==> src/rtl/serial_pattern_tx_pkg.sv <==
// Shared definitions for the serial pattern transmitter: FSM encoding and
// the default transmit pattern.
package serial_pattern_tx_pkg;

    typedef enum logic [1:0] {
        ST_IDLE  = 2'b00,
        ST_SHIFT = 2'b01,
        ST_GAP   = 2'b10
    } tx_state_t;

    localparam logic [3:0] DEFAULT_PATTERN = 4'b1011;

endpackage

==> src/rtl/serial_pattern_tx_pattern_shifter.sv <==
// Pattern register plus bit-index counter; presents the MSB and the next
// lower bit so the top can register whichever one it is about to drive.
import serial_pattern_tx_pkg::*;

module pattern_shifter #(
    parameter int               PAT_W   = 4,
    parameter logic [PAT_W-1:0] PATTERN = DEFAULT_PATTERN
) (
    input  logic             clk,
    input  logic             reset,
    input  logic             load,
    input  logic [PAT_W-1:0] pat_in,
    input  logic             restart,
    input  logic             advance,
    output logic             msb,
    output logic             nxt_bit,
    output logic             at_lsb
);

    localparam int IW = (PAT_W > 1) ? $clog2(PAT_W) : 1;
    localparam logic [IW-1:0] IDX_MSB = IW'(PAT_W - 1);

    logic [PAT_W-1:0] pat;
    logic [IW-1:0]    idx;
    logic [IW-1:0]    idx_m1;

    always_ff @(posedge clk or negedge reset) begin
        if (!reset) begin
            pat <= PATTERN;
            idx <= IDX_MSB;
        end else begin
            if (load)
                pat <= pat_in;
            if (restart)
                idx <= IDX_MSB;
            else if (advance)
                idx <= idx_m1;
        end
    end

    assign idx_m1  = idx - 1'b1;
    // A load on the start edge must be visible immediately as the first bit.
    assign msb     = load ? pat_in[PAT_W-1] : pat[PAT_W-1];
    assign nxt_bit = (idx == '0) ? pat[0] : pat[idx_m1];
    assign at_lsb  = (idx == '0);

endmodule

==> src/rtl/serial_pattern_tx.sv <==
// Serial pattern transmitter: sends the pattern MSB-first for rep passes,
// optionally separated by a one-cycle gap, with start/busy/done and abort.
import serial_pattern_tx_pkg::*;

module serial_pattern_tx #(
    parameter int               PAT_W   = 4,
    parameter logic [PAT_W-1:0] PATTERN = DEFAULT_PATTERN,
    parameter int               CNT_W   = 4
) (
    input  logic             clk,
    input  logic             reset,
    input  logic             start,
    input  logic             abort,
    input  logic             load,
    input  logic [PAT_W-1:0] pat_in,
    input  logic [CNT_W-1:0] rep,
    input  logic             gap_en,
    output logic             dout,
    output logic             valid,
    output logic             busy,
    output logic             done
);

    tx_state_t        state, state_nxt;
    logic [CNT_W-1:0] cnt, cnt_nxt;
    logic             gap_q, gap_nxt;
    logic             dout_d, valid_d, busy_d, done_d;
    logic             sh_load, sh_restart, sh_advance;
    logic             msb, nxt_bit, at_lsb;
    logic             go, last_pass;

    pattern_shifter #(
        .PAT_W   (PAT_W),
        .PATTERN (PATTERN)
    ) u_shifter (
        .clk     (clk),
        .reset   (reset),
        .load    (sh_load),
        .pat_in  (pat_in),
        .restart (sh_restart),
        .advance (sh_advance),
        .msb     (msb),
        .nxt_bit (nxt_bit),
        .at_lsb  (at_lsb)
    );

    assign go        = start && !abort && (rep != '0);
    assign last_pass = (cnt == CNT_W'(1));

    always_ff @(posedge clk or negedge reset) begin
        if (!reset) begin
            state <= ST_IDLE;
            cnt   <= '0;
            gap_q <= 1'b0;
            dout  <= 1'b0;
            valid <= 1'b0;
            busy  <= 1'b0;
            done  <= 1'b0;
        end else begin
            state <= state_nxt;
            cnt   <= cnt_nxt;
            gap_q <= gap_nxt;
            dout  <= dout_d;
            valid <= valid_d;
            busy  <= busy_d;
            done  <= done_d;
        end
    end

    always_comb begin
        state_nxt = state;
        case (state)
            ST_IDLE:  if (go) state_nxt = ST_SHIFT;
            ST_SHIFT: begin
                if (abort)
                    state_nxt = ST_IDLE;
                else if (at_lsb)
                    state_nxt = last_pass ? ST_IDLE : (gap_q ? ST_GAP : ST_SHIFT);
            end
            ST_GAP:   state_nxt = abort ? ST_IDLE : ST_SHIFT;
            default:  state_nxt = ST_IDLE;
        endcase
    end

    // Computes the values the output registers take at the coming edge.
    always_comb begin
        dout_d     = 1'b0;
        valid_d    = 1'b0;
        busy_d     = 1'b0;
        done_d     = 1'b0;
        sh_load    = 1'b0;
        sh_restart = 1'b0;
        sh_advance = 1'b0;
        cnt_nxt    = cnt;
        gap_nxt    = gap_q;
        case (state)
            ST_IDLE: begin
                sh_load = load;
                if (go) begin
                    cnt_nxt    = rep;
                    gap_nxt    = gap_en;
                    sh_restart = 1'b1;
                    dout_d     = msb;
                    valid_d    = 1'b1;
                    busy_d     = 1'b1;
                end
            end
            ST_SHIFT: begin
                if (abort) begin
                    sh_restart = 1'b1;
                end else if (at_lsb) begin
                    cnt_nxt    = cnt - 1'b1;
                    sh_restart = 1'b1;
                    if (last_pass) begin
                        done_d = 1'b1;
                    end else begin
                        busy_d = 1'b1;
                        if (!gap_q) begin
                            dout_d  = msb;
                            valid_d = 1'b1;
                        end
                    end
                end else begin
                    sh_advance = 1'b1;
                    dout_d     = nxt_bit;
                    valid_d    = 1'b1;
                    busy_d     = 1'b1;
                end
            end
            ST_GAP: begin
                if (abort) begin
                    sh_restart = 1'b1;
                end else begin
                    dout_d  = msb;
                    valid_d = 1'b1;
                    busy_d  = 1'b1;
                end
            end
            default: sh_restart = 1'b1;
        endcase
    end

endmodule

==> config.mk <==
export PLATFORM = ihp-sg13g2
export DESIGN_NAME = serial_pattern_tx
export DESIGN_NICKNAME = d
export VERILOG_FILES = /design/src/rtl/serial_pattern_tx_pkg.sv /design/src/rtl/serial_pattern_tx_pattern_shifter.sv /design/src/rtl/serial_pattern_tx.sv
export SDC_FILE = /design/constraint.sdc
export NUM_CORES = 1
export LEC_CHECK = 0
export BUFFER_PORTS_ARGS = -buffer_cell sg13g2_buf_2
export CORE_UTILIZATION = 40
export CTS_BUF_LIST = sg13g2_buf_8
export DETAILED_ROUTE_END_ITERATION = 10
export PLACE_DENSITY = 0.61
export SYNTH_ARGS = -nofsm -noshare
export SYNTH_HDL_FRONTEND = slang
export SYNTH_HIERARCHICAL = 1
export SYNTH_SLANG_ARGS = --single-unit
==> constraint.sdc <==
create_clock -name clk -period 2.36 [get_ports clk]
set_input_delay 0.236 -clock clk [delete_from_list [all_inputs] [get_ports clk]]
set_output_delay 0.236 -clock clk [all_outputs]
set_load 0.005 [all_outputs]
==> results by group, run 1 <==
Global routing
  – All-layer global routing usage: 4.70%
  – Maximum number of pins on one net before global-route repair: 9
  – Initial antenna violation count: 0
  – Global-route wire length before repair: 4.58 mm
  – Via count of the first global-routing pass: 752
  – Grt ovf: 0

Yosys
  – Mean cell area of the mapped netlist: 17.1 sq um
  – Top area cells in the synthesized netlist: sg13g2_dfrbpq_1 (52%), sg13g2_a21oi_1 (4.6%), sg13g2_o21ai_1 (4.0%)
  – Top_reg_cell synth: sg13g2_dfrbpq_1
  – Nets in the synthesized netlist: 107
  – Share of synthesized area occupied by flip-flops and latches: 52.3%
  – Cells after Synth: 93
  – Share of the synthesized area in the top cell type: 52.3%
  – Netlist Area Pre-Place: 0.00159 sq mm
  – Post-synthesis cell type with the largest combined area: sg13g2_dfrbpq_1
  – Flip-flop and latch count after synthesis: 17
  – Number of distinct standard cells referenced by the synthesized netlist: 25
  – YS warnings: 4

STA
  – Slack of the critical path: 1180 ps
  – Number of setup violations in the final report: 0
  – Final Slew Violations: 0
  – Pins over their fanout limit: 0
  – Setup TNS after final layout: 0 ps
  – Ratio of final minimum period to clock period: 50.2%
  – Clock tree skew after final layout: 1.09 ps
  – Number of hold violations in the final report: 0
  – Maximum frequency from static timing analysis: 844 MHz
  – Transition at the pin with the smallest max-transition slack: 323 ps
  – Worst slew margin relative to its limit: 87.1%
  – RSZ-0062 raised after global routing: false
  – Minimum clock period: 1180 ps

CTS
  – Post-CTS Repair Setup Buffers: 0
  – CTS Buffer Depth: 2
  – Depth of the CTS H-tree: 2
  – CTS root buf: sg13g2_buf_8
  – Skew-Pair Late Insertion Delay: 140 ps
  – Clock slew seen by the registers of the worst setup and hold paths: 20 ps
  – Quantity of gates resized following cts: 0
  – CTS sink count: 17
  – Clock buffer count from CTS: 5
  – TritonCTS clock tree: done
  – Post-CTS Hold Buffers: 0

Die
  – Tapcells: 0
  – Area of the placeable core: 0.00377 sq mm
  – I/O pin cnt: 18
  – Full die area: 0.00962 sq mm
  – Initial Util: 42.2%
  – Rows: 16
  – Die height: 98.1 um
  – Die width: 98.1 um

Route
  – Routed vias: 740
  – Drc violations: 0
  – Count of routing violations after the opening detailed-route iteration: 45
  – Detailed-route wire length per cell: 23.3 um
  – DRT Pass-1 Iters: 4
  – Post-DRT Antenna Nets: 0
  – Routed wire length: 2.80 mm
  – Vias per Instance: 6.17

Layout
  – Multi-input gate area in the final layout: 726 sq um
  – Most frequent cells in the layout: sg13g2_dfrbpq_1 (17), sg13g2_buf_2 (17), sg13g2_inv_1 (9)
  – Non-Filler Cell Area, Final: 0.00189 sq mm
  – Fraction of layout instances using a drive strength above 1: 22.5%
  – Number of diodes: 0
  – Count of filler cells inserted in the layout: 231
  – Layout Nets: 133
  – P&R area growth vs syn: 19.0%
  – Total area of sequential cells: 833 sq um

Power
  – Leakage: 125 nW
  – Pwr Density: 558 mW/mm^2
  – Maximum ir drop on the vdd rail: 1.69 mV

Setup path
  – CP max FO: 7
  – Worst setup SP type: flop
  – Crit Path Category: flop to flop
  – Critical path required time: 2380 ps
  – Data arrival time at the worst-slack endpoint: 1210 ps
  – Max stage delay cell, worst path: sg13g2_dfrbpq_1
  – Worst r2r path cells: 7
  – Critical path, cell by cell: nor2_1, and2_1, a21oi_1, inv_1, nand3b_1, o21ai_1, a21o_1
  – Critical path's largest stage delay: 230 ps
  – Type of element capturing the critical path: flop

Hold path
  – Worst Hold Class: input port to flop
  – Hold Path Depth: 2

Run status
  – Status: finished, final reports clean

Place
  – Post-Place Cell Area: 0.00176 sq mm
  – Worst setup slack before clock tree synthesis: 1200 ps
  – Number of port buffers: 17
  – GPL Wtd Cong: 0.493
  – Post-detail-place hpwl: 2.20 mm

Flow run
  – Number of max-cap violations: 0
==> registers in the layout (all words and copies together), names as in the netlist <==
signal and flops:
busy 1, cnt 4, done 1, dout 1
gap_q 1, state 2, u_shifter/idx 2, u_shifter/pat 4
valid 1
==> synth_stat cells (all sizes together) (3+ instances only) <==
cell type  count
dfrbpq        17
a21oi          8
nand2b         7
nor2           7
nor3           7
o21ai          7
inv            6
nand2          5
nor2b          5
nor4           4
a22oi          3
and2           3
mux2           3
==> per-stage QoR <==
step / total power [W] / instances / util (%) / hold slack, ps
after floorplan: 0.000742 / 93 / - / 281
after global placement: 0.000815 / 112 / 46.6 / 299
after detailed placement: 0.000817 / 112 / 46.6 / 298
after CTS: 0.00106 / 120 / 50.2 / 226
after global routing: 0.00112 / 120 / 50.2 / 231
final: 0.00106 / 120 / 50.2 / 231
==> power by group <==
part | internal (W) | total [W] | switching, W
Combinational | 0.000109 | 0.000226 | 0.000117
Sequential | 0.000534 | 0.000591 | 0.0000574
Clock | 0.000159 | 0.000240 | 0.0000802
==> routing by layer <==
metal | vias to the layer above | track usage [%] | wire length (um)
Metal5 | - | 0 | 0
Metal2 | 334 | 12.0 | 1470
Metal4 | 0 | 0 | 48
Metal3 | 14 | 7.35 | 1280
Metal1 | 392 | - | -
==> final timing paths <==
kind,from,end,slack [ps]
worst min-delay path,pat_in[0],u_shifter/pat[0],230
min in group asynchronous,reset,cnt[1],290
worst min register to register,u_shifter/pat[3],u_shifter/pat[3],300
max in group asynchronous,reset,u_shifter/idx[1],1790
worst max register to register,state[0],dout,1180
worst max-delay path,state[0],dout,1180
==> worst max-delay path: cells and delay by family (launching register included) <==
family,cells,cell delay [ps]
AOI/OAI and AO/OA,3,330
buffers and inverters,1,60
DFF,1,230
and+or+nand+nor,3,450
==> final cells by class <==
type                            instances  share of cell area [%]
Clock buffer                            5                    6.23
Clock inverter                          3                   0.862
Inverter                                6                    1.72
Multi-Input combinational cell         70                    38.3
Sequential cell                        17                    44.0
Timing Repair Buffer                   19                    8.91
==> cells by family after synthesis <==
logic type,after synthesis,share of synthesized area (%)
AOI/OAI and AO/OA,21,13.1
xor gates and xnor gates,2,1.82
buffers and inverters,6,2.05
DFF,17,52.3
muxes,3,3.42
and+or+nand+nor,44,27.3
Note: power is estimated with default switching activity, not from simulation.
==> run 2, diff against run 1 <==
--- a/config.mk
+++ b/config.mk
@@ -9,7 +9,7 @@
 export CORE_UTILIZATION = 40
 export CTS_BUF_LIST = sg13g2_buf_8
 export DETAILED_ROUTE_END_ITERATION = 10
-export PLACE_DENSITY = 0.61
+export PLACE_DENSITY = 0.64
 export SYNTH_ARGS = -nofsm -noshare
 export SYNTH_HDL_FRONTEND = slang
 export SYNTH_HIERARCHICAL = 1
==> constraint.sdc (replaced) <==
create_clock -name clk -period 1.09 [get_ports clk]
set_input_delay 0.109 -clock clk [delete_from_list [all_inputs] [get_ports clk]]
set_output_delay 0.109 -clock clk [all_outputs]
set_load 0.005 [all_outputs]
==> results by group, run 2 (same netlist as run 1, synthesis figures left out) <==
Run status
  – Status: finished, final reports clean

CTS
  – CTS sink count: 17
  – Clock slew seen by the registers of the worst setup and hold paths: 30 ps
  – CTS Buffer Depth: 2
  – Clock buffer count from CTS: 5
  – Skew-Pair Late Insertion Delay: 140 ps
  – TritonCTS clock tree: done
  – Post-CTS Hold Buffers: 0
  – CTS root buf: sg13g2_buf_8
  – Depth of the CTS H-tree: 2

Layout
  – Count of filler cells inserted in the layout: 224
  – Top flop regs: cnt: 4 flops, u_shifter/pat: 4 flops
  – Layout Nets: 143
  – Most frequent cells in the layout: sg13g2_dfrbpq_1 (17), sg13g2_buf_2 (17), sg13g2_buf_1 (12)
  – Fraction of layout instances using a drive strength above 1: 22.3%
  – P&R area growth vs syn: 23.9%
  – Number of diodes: 0

Setup path
  – Type of element capturing the critical path: flop
  – Data arrival time at the worst-slack endpoint: 1060 ps
  – CP max FO: 6
  – Worst setup SP type: flop
  – Critical path required time: 1110 ps
  – Crit Path Category: flop to flop
  – Worst r2r path cells: 5
  – Critical path's largest stage delay: 200 ps
  – Critical path, cell by cell: buf_1, nand2b_2, nor3_2, nand2b_1, a21o_1
  – Max stage delay cell, worst path: sg13g2_dfrbpq_1

Power
  – Maximum ir drop on the vdd rail: 6.36 mV
  – Leakage: 122 nW
  – Pwr Density: 1190 mW/mm^2

STA
  – Slack of the critical path: 53.6 ps
  – Maximum frequency from static timing analysis: 965 MHz
  – Ratio of final minimum period to clock period: 95.1%
  – Minimum clock period: 1040 ps
  – Final Slew Violations: 0
  – Number of setup violations in the final report: 0
  – Pins over their fanout limit: 0
  – Clock tree skew after final layout: 2.40 ps
  – Number of hold violations in the final report: 0
  – Transition at the pin with the smallest max-transition slack: 224 ps
  – Setup TNS after final layout: 0 ps
  – Worst slew margin relative to its limit: 91.1%

Route
  – Routed wl Metal4: 125 um
  – Routed vias: 802
  – Routed length on Metal2: 1.49 mm
  – Metal3 wire length: 1.37 mm
  – Detailed-route wire length per cell: 23.0 um
  – Vias per Instance: 6.17
  – Post-DRT Antenna Nets: 0
  – Drc violations: 0
  – Topmost layer with routed signal wires: Metal4
  – Count of routing violations after the opening detailed-route iteration: 40
  – DRT Pass-1 Iters: 4
  – Routed wire length: 2.99 mm

Die
  – Initial Util: 42.2%
  – Area of the placeable core: 0.00377 sq mm
  – Die height: 98.1 um
  – Tapcells: 0
  – Rows: 16
  – Full die area: 0.00962 sq mm
  – I/O pin cnt: 18
  – Die width: 98.1 um

Place
  – Worst setup slack before clock tree synthesis: 74.2 ps
  – Post-detail-place hpwl: 2.26 mm
  – Number of port buffers: 17
  – GPL Wtd Cong: 0.495

Global routing
  – Initial antenna violation count: 0
  – Global-route wire length before repair: 4.77 mm
  – All-layer global routing usage: 4.77%
  – Via count of the first global-routing pass: 774
  – Maximum number of pins on one net before global-route repair: 9
  – Grt ovf: 0

Hold path
  – Worst Hold Class: input port to flop
  – Hold Path Depth: 2

Flow run
  – Number of max-cap violations: 0
[run 2: repair_timing]
| item | CTS | global route |
|---|---|---|
| resized for setup | 0 | 2 |
| setup endpoints to repair | 0 | 4 |
| setup buffers | 0 | 4 |
[run 2: metal layers]
layer | track usage (%) | vias to the layer above
Metal1 | - | 412
Metal4 | 0 | 0
Metal2 | 12.2 | 364
Metal3 | 7.50 | 26
Metal5 | 0 | -
[run 2: final timing paths]
| path | startpoint | to | slack (ps) |
|---|---|---|---|
| setup reg to reg | state[0] | cnt[2] | 50 |
| setup / recovery | state[0] | cnt[2] | 50 |
| min in group asynchronous | reset | cnt[1] | 170 |
| hold / removal | pat_in[0] | u_shifter/pat[0] | 100 |
| hold reg to reg | u_shifter/pat[0] | u_shifter/pat[0] | 310 |
| max in group asynchronous | reset | u_shifter/pat[2] | 630 |
[run 2: power breakdown]
group / internal (W) / switching (W) / total [W]
clock: 0.000345 / 0.000173 / 0.000519
sequential: 0.00116 / 0.000105 / 0.00126
combinational: 0.000271 / 0.000289 / 0.000560
[run 2: critical path, delay by kind of cell, from the launching register on]
family | cells | cell delay (ps)
flops | 1 | 200
simple gates | 3 | 460
buf+inv | 1 | 140
compound gates | 1 | 120
[run 2: per-stage QoR]
stage	utilization, %	std cells	power [W]	cell area [sq um]	hold slack [ps]
floorplan	-	93	0.00161	1590	181
global placement	47.8	118	0.00178	1800	247
detailed placement	47.8	118	0.00179	1800	251
CTS	51.3	126	0.00232	1940	99.7
global route	52.3	130	0.00246	1970	108
finish	52.3	130	0.00234	1970	102
[run 2: final cells by class]
type	count	area (sq um)	area share, %
clock buffer	5	118	5.98
clock inverter	3	16.3	0.828
multi-input combinational	70	731	37.1
inverter	6	32.7	1.66
timing repair buffer	29	241	12.2
sequential	17	833	42.2
==> run 3, diff against run 2 <==
--- a/config.mk
+++ b/config.mk
@@ -5,11 +5,12 @@
 export SDC_FILE = /design/constraint.sdc
 export NUM_CORES = 1
 export LEC_CHECK = 0
+export ABC_AREA = 1
 export BUFFER_PORTS_ARGS = -buffer_cell sg13g2_buf_2
 export CORE_UTILIZATION = 40
 export CTS_BUF_LIST = sg13g2_buf_8
 export DETAILED_ROUTE_END_ITERATION = 10
-export PLACE_DENSITY = 0.64
+export PLACE_DENSITY = 0.63
 export SYNTH_ARGS = -nofsm -noshare
 export SYNTH_HDL_FRONTEND = slang
 export SYNTH_HIERARCHICAL = 1
==> results by group, run 3 <==
Setup path
  – Launch point of the worst path: u_shifter/idx[1]
  – Data arrival time at the worst-slack endpoint: 960 ps
  – Flop2flop setup slack: 150 ps
  – CP max FO: 5
  – Worst setup SP type: flop
  – Worst r2r path cells: 8
  – Critical path required time: 1110 ps
  – RR Startpoint: u_shifter/idx[1]
  – Crit Path Category: flop to flop
  – Type of element capturing the critical path: flop
  – Reg-to-reg endpoint: u_shifter/idx[0]

Layout
  – Core Util, Final: 51.5%
  – Count of filler cells inserted in the layout: 238
  – Fraction of layout instances using a drive strength above 1: 26.0%
  – Most frequent cells in the layout: sg13g2_nand2_1 (29), sg13g2_dfrbpq_1 (17), sg13g2_buf_2 (17)
  – Layout Nets: 159
  – Commonest non-fill, non-tap cell in the layout: sg13g2_nand2_1
  – Number of diodes: 0
  – Top flop regs: cnt: 4 flops, u_shifter/pat: 4 flops
  – P&R area growth vs syn: 19.3%

CTS
  – Skew-Pair Late Insertion Delay: 140 ps
  – Quantity of gates resized following cts: 0
  – Clock slew seen by the registers of the worst setup and hold paths: 20 ps
  – Post-CTS Hold Buffers: 0
  – CTS Buffer Depth: 2
  – Post-CTS Repair Setup Buffers: 0
  – CTS root buf: sg13g2_buf_8
  – Clock buffer count from CTS: 5
  – TritonCTS clock tree: done
  – Depth of the CTS H-tree: 2
  – CTS sink count: 17

STA
  – Number of hold violations in the final report: 0
  – Worst slew margin relative to its limit: 91.9%
  – RSZ-0062 raised after global routing: false
  – Pins over their fanout limit: 0
  – Minimum hold slack: 99.7 ps
  – Slack of the critical path: 150 ps
  – Minimum clock period: 940 ps
  – Maximum frequency from static timing analysis: 1060 MHz
  – Number of setup violations in the final report: 0
  – Final Slew Violations: 0
  – Ratio of final minimum period to clock period: 86.3%
  – Setup TNS after final layout: 0 ps
  – Clock tree skew after final layout: 1.45 ps
  – Transition at the pin with the smallest max-transition slack: 204 ps

Route
  – Routed wl Metal4: 83 um
  – Post-DRT Antenna Nets: 0
  – Routed wire length: 2.76 mm
  – Routed vias: 804
  – Metal3 wire length: 1.37 mm
  – Routed length on Metal2: 1.30 mm
  – Detailed-route wire length per cell: 18.9 um
  – Count of routing violations after the opening detailed-route iteration: 44
  – DRT Pass-1 Iters: 4
  – Drc violations: 0
  – Vias per Instance: 5.51

Yosys
  – Nets in the synthesized netlist: 130
  – Most frequent cell after synthesis: sg13g2_nand2_1
  – YS warnings: 4
  – Top area cells in the synthesized netlist: sg13g2_dfrbpq_1 (50%), sg13g2_nand2_1 (13%), sg13g2_a21oi_1 (4.4%)
  – Netlist Area Pre-Place: 0.00167 sq mm
  – Number of distinct standard cells referenced by the synthesized netlist: 19
  – Flip-flop and latch count after synthesis: 17
  – Cells after Synth: 116
  – Share of the synthesized area in the top cell type: 50.0%
  – Mean cell area of the mapped netlist: 14.4 sq um
  – Top_reg_cell synth: sg13g2_dfrbpq_1
  – Synth top cells by count: sg13g2_nand2_1 (29), sg13g2_dfrbpq_1 (17), sg13g2_inv_1 (11)
  – Post-synthesis cell type with the largest combined area: sg13g2_dfrbpq_1
  – Share of synthesized area occupied by flip-flops and latches: 50.0%

Global routing
  – Grt ovf: 0
  – Initial antenna violation count: 0
  – Via count of the first global-routing pass: 867
  – Global-route wire length before repair: 4.71 mm
  – Maximum number of pins on one net before global-route repair: 9
  – All-layer global routing usage: 4.65%

Die
  – Initial Util: 43.1%
  – Area of the placeable core: 0.00386 sq mm
  – I/O pin cnt: 18
  – Full die area: 0.00991 sq mm
  – Tapcells: 0
  – Rows: 16
  – Die width: 99.5 um
  – Die height: 99.5 um

Place
  – Number of port buffers: 17
  – GPL Wtd Cong: 0.474
  – Worst setup slack before clock tree synthesis: 95.0 ps
  – Post-detail-place hpwl: 2.18 mm

Hold path
  – Worst Min Path Start: pat_in[0]
  – Worst min-delay path endpoint: u_shifter/pat[0]
  – Worst Hold Class: input port to flop
  – Hold Path Depth: 2

Run status
  – Status: finished, final reports clean

Flow run
  – Number of max-cap violations: 0

Power
  – Pwr Density: 1240 mW/mm^2
  – Maximum ir drop on the vdd rail: 6.70 mV
  – Leakage: 126 nW
  – Total Power: 0.00247 W
-- run 3: cell types whose count changed in the layout (fill, tap and decap cells not counted), sizes merged, moves of 4 or more --
cell    change
inv        +10
nor4        -4
nand2      +26
nor2        +7
buf         -6
nand3       +5
nand2b      -5
-- run 3: per-layer routing --
| metal | part of all wire [%] | vias to the layer above | global-route usage [%] |
|---|---|---|---|
| Metal1 | - | 444 | - |
| Metal2 | 47 | 348 | 10.6 |
| Metal3 | 50 | 12 | 8.24 |
| Metal4 | 3.0 | 0 | 0 |
| Metal5 | 0 | - | 0 |
-- run 3: kinds of logic (layout without fill, tap and decap cells) --
| logic type | Yosys count | in the layout | share of synthesized area (%) |
|---|---|---|---|
| simple gates | 67 | 67 | 34.5 |
| flops | 17 | 17 | 50.0 |
| buf+inv | 17 | 47 | 6.64 |
| compound gates | 14 | 14 | 7.63 |
| mux | 1 | 1 | 1.20 |
-- run 3: final cells by class --
type / instances / area [sq um] / area share (%)
flip-flops and latches: 17 / 833 / 41.9
multi-input cells: 82 / 726 / 36.5
repair buffers: 23 / 198 / 9.95
clock buffers: 5 / 118 / 5.94
inverters: 16 / 96.2 / 4.84
clock inverters: 3 / 16.3 / 0.822
-- run 3: worst max-delay path by stage --
stage,end,slack [ps],depth (start not counted)
after floorplan,u_shifter/idx[0],110,7
after global placement,u_shifter/idx[0],140,8
after detailed placement,u_shifter/idx[0],90,8
after CTS,u_shifter/idx[0],80,8
after global routing,u_shifter/idx[1],30,9
final,u_shifter/idx[0],150,8
-- run 3: through the flow --
stage	cell area (sq um)	cells
CTS	1980	146
global placement	1850	138
finish	1990	146
detailed placement	1850	138
global route	1990	146
floorplan	1670	116
-- run 3: critical path: stages (launching register included) --
cell and delay (ps):
sg13g2_dfrbpq_1 220, sg13g2_nand2_1 70, sg13g2_inv_1 60, sg13g2_nor3_2 50, sg13g2_a21oi_1 90, sg13g2_inv_1 70, sg13g2_nor2_2 100, sg13g2_nor3_2 60
sg13g2_or2_1 100
-- run 3: power by group --
group	total (W)	switching, W	internal, W
Combinational	0.000640	0.000370	0.000271
Clock	0.000523	0.000177	0.000345
Sequential	0.00130	0.000111	0.00119
